==> config.mk <==
export PLATFORM = asap7
export DESIGN_NAME = nibble_serial_adder_ctrl
export DESIGN_NICKNAME = d
export VERILOG_FILES = /design/src/rtl/serial_add_pkg.sv /design/src/rtl/nibble_adder.sv /design/src/rtl/nibble_serial_adder_ctrl.sv
export SDC_FILE = /design/constraint.sdc
export NUM_CORES = 1
export LEC_CHECK = 0
export ABC_AREA = 0
export BUFFER_PORTS_ARGS = -buffer_cell BUFx2_ASAP7_75t_R
export CAP_MARGIN = 10
export CORE_ASPECT_RATIO = 2
export CORE_MARGIN = 1.5
export CORE_UTILIZATION = 35
export CORNER = TC
export CTS_BUF_LIST = BUFx4_ASAP7_75t_R BUFx8_ASAP7_75t_R BUFx16f_ASAP7_75t_R
export CTS_CLUSTER_DIAMETER = 10
export DETAILED_ROUTE_END_ITERATION = 16
export PLACE_DENSITY_LB_ADDON = 0.15
export SLEW_MARGIN = 20
export SYNTH_ARGS = -nofsm -noshare
export SYNTH_HDL_FRONTEND = slang
export SYNTH_SLANG_ARGS = --single-unit
==> constraint.sdc <==
# times in ps, capacitances in fF
create_clock -name clk -period 424 [get_ports clk]
set_input_delay 63.6 -clock clk [delete_from_list [all_inputs] [get_ports clk]]
set_output_delay 63.6 -clock clk [all_outputs]
set_load 3 [all_outputs]
==> src/rtl/serial_add_pkg.sv <==
// Shared definitions for the nibble-serial adder: nibble width, FSM encoding
// and a constant clog2 used to size the nibble index.
package serial_add_pkg;

  localparam int NIBBLE_W = 4;

  typedef enum logic [1:0] {
    S_IDLE = 2'd0,
    S_RUN  = 2'd1,
    S_DONE = 2'd2
  } state_t;

  function automatic int clog2(input int n);
    int r;
    r = 0;
    while ((1 << r) < n) r++;
    return r;
  endfunction

endpackage

==> src/rtl/nibble_adder.sv <==
// Purely combinational 4-bit adder with carry in/out; the one adder shared by
// every nibble of a serial operation.
module nibble_adder
  import serial_add_pkg::*;
(
  input  logic [NIBBLE_W-1:0] a,
  input  logic [NIBBLE_W-1:0] b,
  input  logic                cin,
  output logic [NIBBLE_W-1:0] sum,
  output logic                cout
);

  assign {cout, sum} = {1'b0, a} + {1'b0, b} + {{NIBBLE_W{1'b0}}, cin};

endmodule

==> src/rtl/nibble_serial_adder_ctrl.sv <==
// Adds WIDTH-bit operands one nibble per clock, LSB first, between a
// valid/ready source and sink. Define SERIAL_SUB_EN to make 'sub' select A-B.
module nibble_serial_adder_ctrl
  import serial_add_pkg::*;
#(
  parameter int WIDTH = 16
) (
  input  logic             clk,
  input  logic             rst_n,
  input  logic             in_valid,
  output logic             in_ready,
  input  logic [WIDTH-1:0] a,
  input  logic [WIDTH-1:0] b,
  input  logic             sub,
  output logic             out_valid,
  input  logic             out_ready,
  output logic [WIDTH-1:0] sum,
  output logic             carry_out,
  output logic             busy
);

  localparam int NIBBLES = WIDTH / NIBBLE_W;
  localparam int IDX_W   = (clog2(NIBBLES) < 1) ? 1 : clog2(NIBBLES);
  localparam logic [IDX_W-1:0] LAST_IDX = IDX_W'(NIBBLES - 1);

  generate
    if (WIDTH < NIBBLE_W || (WIDTH % NIBBLE_W) != 0) begin : g_bad_width
      $error("nibble_serial_adder_ctrl: WIDTH must be a multiple of 4 and >= 4");
    end
  endgenerate

  state_t               state;
  logic [WIDTH-1:0]     a_r;
  logic [WIDTH-1:0]     b_r;     // already inverted for subtraction
  logic [IDX_W-1:0]     idx;
  logic                 carry;
  logic [NIBBLE_W-1:0]  nib_a;
  logic [NIBBLE_W-1:0]  nib_b;
  logic [NIBBLE_W-1:0]  nib_sum;
  logic                 nib_cout;

  assign nib_a = a_r[idx*NIBBLE_W +: NIBBLE_W];
  assign nib_b = b_r[idx*NIBBLE_W +: NIBBLE_W];

  nibble_adder u_nibble_adder (
    .a    (nib_a),
    .b    (nib_b),
    .cin  (carry),
    .sum  (nib_sum),
    .cout (nib_cout)
  );

`ifndef SERIAL_SUB_EN
  logic unused_sub;
  assign unused_sub = sub;
`endif

  // NOTE: state and outputs use non-blocking assignments so every register
  // samples the pre-edge values, independent of statement order.
  always_ff @(posedge clk) begin
    if (!rst_n) begin
      // NOTE: operand registers are reset too; they are few flops and this
      // keeps the datapath free of X after reset.
      state     <= S_IDLE;
      in_ready  <= 1'b1;
      out_valid <= 1'b0;
      busy      <= 1'b0;
      sum       <= '0;
      carry_out <= 1'b0;
      idx       <= '0;
      carry     <= 1'b0;
      a_r       <= '0;
      b_r       <= '0;
    end else begin
      case (state)
        S_IDLE: begin
          if (in_valid && in_ready) begin
            a_r      <= a;
`ifdef SERIAL_SUB_EN
            b_r      <= sub ? ~b : b;
            carry    <= sub;
`else
            b_r      <= b;
            carry    <= 1'b0;
`endif
            idx      <= '0;
            in_ready <= 1'b0;
            busy     <= 1'b1;
            state    <= S_RUN;
          end
        end
        S_RUN: begin
          sum[idx*NIBBLE_W +: NIBBLE_W] <= nib_sum;
          carry <= nib_cout;
          if (idx == LAST_IDX) begin
            carry_out <= nib_cout;
            out_valid <= 1'b1;
            state     <= S_DONE;
          end else begin
            idx <= idx + 1'b1;
          end
        end
        S_DONE: begin
          if (out_valid && out_ready) begin
            out_valid <= 1'b0;
            in_ready  <= 1'b1;
            busy      <= 1'b0;
            state     <= S_IDLE;
          end
        end
        default: state <= S_IDLE;
      endcase
    end
  end

endmodule

==> results.yml, run 1 <==
run_status:
  outcome: "finished clean"
worst_setup_path:
  max_stage_delay_ps: 97
  setup.worst_path.start_class: "register"
  cp_slowest_cell: "DFFHQNx1"
  critPathCaptureType: "register"
  critical_path_class: "reg -> reg"
  r2r-end: "sum[3]"
  reg2reg_from: "idx[1]"
  cp.required_ps: 473
  cp-endpoint: "sum[3]"
  critPathMaxFanout: 9
  critical_path.cell_chain: "NAND2x1 > OA211x2 > INVx1 > OA21x2 > FAx1 > INVx1 > AO21x1 > AND4x1 > AND4x1 > OR4x1"
  arrival_ps: 420
  worst_r2r_path_depth: 10
  critPathLaunch: "idx[1]"
  r2r_slack_ps: 54
power_and_ir_drop:
  leakagePower_uw: 0.04500
  power_density_mw_per_mm2: 7773
  ir_drop_uv: 1503
  finalPower_uw: 396.5
clocking:
  cts_buffers: 9
  cts_root_buf: "BUFx4"
  h-tree-depth: 3
  cts_tree: "done"
  clock_latency_ps: 62
  postCtsHoldBufs: 0
  cts_resized: 0
  clock_sink_count: 57
  cts_setup_buffers: 0
  clk_pin_slew_ps: 21
  cts_buffer_depth: 2
sta:
  skew_ps: 4.459
  worstMarginPinSlew_ps: 208.5
  period_needed_ps: 370.5
  max_freq_ghz: 2.699
  hold_violations: 0
  period_share_pct: 87.37
  final.setup.tns_ps: 0
  maxSlewViolCount: 0
  maxSlewHeadroom_pct: 34.84
  rsz0062_at_grt: "false"
  setup_viol: 0
route:
  antenna_left: 0
  wl_um: 872
  drt-initial-drc-count: 49
  viasPerCell: 5.974
  wl_m2_um: 310
  routedWlPerCell_um: 1.737
  wl_m4_um: 57
  drt_pass1_iterations: 4
  vias: 2999
  drc: 0
  dr_wl_m3_um: 456
floorplan:
  core_area_um2: 123.5
  die_w_um: 10.93
  initial_core_util_pct: 35.62
  die-area_um2: 205.9
  io_pins: 57
  row_count: 58
  die_height_um: 18.85
global_routing:
  grt_pass1_vias: 2837
  gr-usage-all-layers_pct: 5.237
  grt_overflow: 0
  grt_max_degree: 67
  grt_first_pass_wirelength_um: 1376
final_layout:
  diodes: 0
  postLayoutCellArea_um2: 51.02
  nets: 422
  num-fill-cells: 687
  drive_above_1_share_pct: 47.67
  areaGrowthSynthToFinish_pct: 16.02
logic_synthesis:
  async_flop_share_pct: 0
  ys.flop_type: "DFFHQNx1"
  yosysMostFrequentCell: "DFFHQNx1"
  netlist_instances: 337
  synth.top_cell.area_share_pct: 37.80
  yosys.area.top_type: "DFFHQNx1"
  synthTopCellsByCount: "57 x DFFHQNx1, 53 x OA211x2, 42 x NAND2x1"
  yosys.area_share.simple_pct: 21.82
  synthTopCellsByArea: "DFFHQNx1 38%, OA211x2 14%, NAND2x1 8.4%"
  synth-seq-area-share_pct: 37.80
  synth_compound_area_share_pct: 28.12
  synth_warnings: 1
  syn_area_per_cell_um2: 0.1305
  synthAdderAreaFrac_pct: 1.227
  ys_ff_latch: 57
  synth_comb_area_leader: "compound AO/OA/AOI/OAI gates"
  syn_area_um2: 43.97
  synth_xor_area_share_pct: 1.492
  synthDistinctLibCells: 29
  synth_nets: 376
place:
  place_area_um2: 49.50
  dp_hpwl_um: 650.9
  port_buffers: 55
  place.gp.congestion: 0.5121
hold_path:
  min_path_cells: 2
  min_path_type: "in -> reg"
flow_run:
  cap_violations: 0
routing by layer:
layer | global-route usage (%) | vias to the layer above | share of wire (%)
M4 | 2.114 | 39 | 6.5
M6 | 0 | 0 | 0
M1 | - | 1248 | -
M3 | 10.95 | 128 | 52
M7 | 0 | - | 0
M2 | 9.770 | 1584 | 36
M5 | 2.719 | 0 | 5.4
registers in the layout, summed over array words and instances (netlist names):
name and flops:
a_r 16, b_r 16, busy 1, carry 1, carry_out 1, idx 2, in_ready 1, out_valid 1
state 2, sum 16
area by class of cell:
cell class                 count  area, µm²  share of cell area (%)
clock buffer                  11      1.341                   2.629
clock inverter                 3     0.1750                  0.3430
inverter                      41      1.925                   3.773
multi-input combinational    215      23.15                   45.38
sequential                    57      16.62                   32.58
tap                          116      3.383                   6.630
timing repair buffer          59      4.418                   8.660
stage by stage:
stage | hold slack, ps | std cells | utilization [%] | setup slack (ps)
floorplan | 73.58 | 337 | - | 39.72
global placement | 75.22 | 488 | 40.09 | 52.86
finish | 31.51 | 502 | 41.32 | 53.55
CTS | 30.19 | 502 | 41.32 | 50.49
detailed placement | 76.36 | 488 | 40.09 | 50.35
global route | 26.85 | 502 | 41.32 | 39.27
how the worst min path moves through the flow:
stage | from | endpoint | slack (ps)
after floorplan | in_ready | in_ready | 74
after global placement | in_ready | in_ready | 75
after detailed placement | b_r[8] | b_r[8] | 76
after CTS | b[6] | b_r[6] | 30
after global routing | b[12] | b_r[12] | 27
final | a[4] | a_r[4] | 32
cells by family (layout without fill, tap and decap cells):
| family | Yosys count | count (layout) |
|---|---|---|
| simple gates | 107 | 107 |
| compound gates | 101 | 101 |
| xor+xnor | 4 | 4 |
| buf+inv | 65 | 114 |
| flops | 57 | 57 |
| fa+ha+maj | 3 | 3 |
worst max-delay path, delay by kind of cell (launching register included):
family | cells | cell delay (ps)
flops | 1 | 97
compound gates | 3 | 85
buf+inv | 2 | 31
simple gates | 4 | 112
fa+ha+maj | 1 | 30
where the power goes:
part	total [µW]	internal [µW]	switching (µW)	leakage, µW
clock network	117	59.8	57.5	0.00186
logic	94.3	45.9	48.3	0.0304
registers	185	176	8.82	0.0128
total	397	282	115	0.0450
cells in the final DEF, fill, tap and decap left out, types with 2 or more instances in the layout:
cell      netlist  final
DFFHQNx1       57     57
BUFx2          20     55
OA211x2        53     53
NAND2x1        42     42
INVx1          39     39
AND2x2         22     22
AND3x1         18     18
AO21x1         15     15
OA21x2         14     14
BUFx4           0     10
AO211x2         8      8
OR2x2           7      7
AND4x1          6      6
OR4x1           6      6
AOI211x1        4      4
OR3x1           3      3
XNOR2x2         3      3
INVx2           0      3
BUFx3           0      3
OAI21x1         2      2
NOR2x1          2      2
AOI21x1         2      2
AO22x1          2      2
FAx1            2      2
Power figures use the tool's default switching activity.
==> run 2, diff against run 1 <==
Settings changed: BUFFER_PORTS_ARGS -buffer_cell BUFx2_ASAP7_75t_R to -buffer_cell BUFx4_ASAP7_75t_R.
==> run 2 against run 1 <==
Net effect:
- utilization is 1.7 points higher
- power is 6.9% higher
- clock power is 20% higher
- critical path type unchanged
- largest cell class unchanged
- largest power group unchanged
==> results.yml, run 2 (synthesized netlist as in run 1, its figures left out) <==
sta:
  worstMarginPinSlew_ps: 138.3
  skew_ps: 4.035
  setup_viol: 0
  max_freq_ghz: 2.784
  period_needed_ps: 359.2
  rsz0062_at_grt: "false"
  maxSlewHeadroom_pct: 56.77
  maxSlewViolCount: 0
  period_share_pct: 84.71
  final.setup.tns_ps: 0
  hold_violations: 0
route:
  wl_um: 850
  wl_m4_um: 49
  drt_pass1_iterations: 4
  drt-initial-drc-count: 52
  routedWlPerCell_um: 1.690
  vias: 2955
  wl_m2_um: 307
  dr_wl_m3_um: 455
  antenna_left: 0
  drc: 0
  viasPerCell: 5.875
clocking:
  cts_resized: 0
  cts_root_buf: "BUFx4"
  cts_buffers: 9
  h-tree-depth: 3
  cts_buffer_depth: 2
  clock_latency_ps: 62
  cts_setup_buffers: 0
  postCtsHoldBufs: 0
  clock_sink_count: 57
  cts_tree: "done"
  clk_pin_slew_ps: 22
worst_setup_path:
  cp.required_ps: 477
  setup.worst_path.start_class: "register"
  critPathMaxFanout: 28
  critPathCaptureType: "register"
  critical_path_class: "reg -> reg"
  arrival_ps: 412
floorplan:
  row_count: 58
  initial_core_util_pct: 35.62
  io_pins: 57
  die_height_um: 18.85
  die-area_um2: 205.9
  die_w_um: 10.93
  core_area_um2: 123.5
place:
  port_buffers: 55
  place.gp.congestion: 0.5143
  dp_cells: 487
  dp_hpwl_um: 630.2
global_routing:
  grt_pass1_vias: 2839
  gr-usage-all-layers_pct: 5.188
  grt_max_degree: 67
  grt_first_pass_wirelength_um: 1368
  grt_overflow: 0
power_and_ir_drop:
  leakagePower_uw: 0.04935
  power_density_mw_per_mm2: 7985
  ir_drop_uv: 1997
  finalPower_uw: 423.8
final_layout:
  top_regs: "a_r x16, b_r x16, sum x16"
  nets: 421
  final_common_cell: "BUFx4"
  areaGrowthSynthToFinish_pct: 20.69
  drive_above_1_share_pct: 47.80
  final_cell_mix: "64 x BUFx4, 57 x DFFHQNx1, 53 x OA211x2"
  stdcell_count: 503
  diodes: 0
flow_run:
  cap_violations: 0
run_status:
  outcome: "finished clean"
hold_path:
  min_path_type: "in -> reg"
==> run 2: cell type report <==
cell class | count | area (µm²)
Fill cell | 640 | 70.39
Multi-Input combinational cell | 215 | 23.15
Sequential cell | 57 | 16.62
Timing Repair Buffer | 58 | 6.051
Tap cell | 116 | 3.383
Inverter | 41 | 1.925
Clock buffer | 11 | 1.560
Clock inverter | 5 | 0.3791
==> run 2: critical path: stages (launching register included) <==
cell and delay (ps):
DFFHQNx1 56, BUFx6f 33, NAND2x1 14, OA211x2 36, INVx1 9, OA21x2 24
FAx1 30, INVx1 21, AO21x1 23, AND4x1 44, AND4x1 34, OR4x1 16
==> run 2: per-layer routing <==
layer	share of wire [%]	track usage, %
M3	54	11.18
M5	4.5	2.681
M4	5.8	1.672
M6	0	0
M2	36	9.653
M7	0	0
==> run 2: final timing paths <==
path / startpoint / cells after the start / endpoint / slack, ps
worst min register to register: b_r[8] / 2 / b_r[8] / 76
worst min-delay path: b[12] / 2 / b_r[12] / 39
worst max register to register: idx[1] / 11 / sum[3] / 65
worst max-delay path: idx[1] / 11 / sum[3] / 65
==> run 2: report_power, final <==
| group | switching (µW) | internal [µW] |
|---|---|---|
| clock | 65.3 | 74.6 |
| combinational | 49.0 | 50.9 |
| sequential | 8.23 | 176 |
| total | 122 | 301 |
==> run 2: per-stage QoR <==
| stage | setup slack (ps) | hold WS [ps] | cell area [µm²] | utilization (%) |
|---|---|---|---|---|
| floorplan | 39.72 | 73.58 | 43.97 | - |
| global placement | 65.73 | 76.32 | 51.13 | 41.41 |
| detailed placement | 62.07 | 75.80 | 51.13 | 41.41 |
| CTS | 65.40 | 35.76 | 53.07 | 42.99 |
| global route | 52.79 | 33.16 | 53.07 | 42.99 |
| finish | 64.85 | 38.59 | 53.07 | 42.99 |
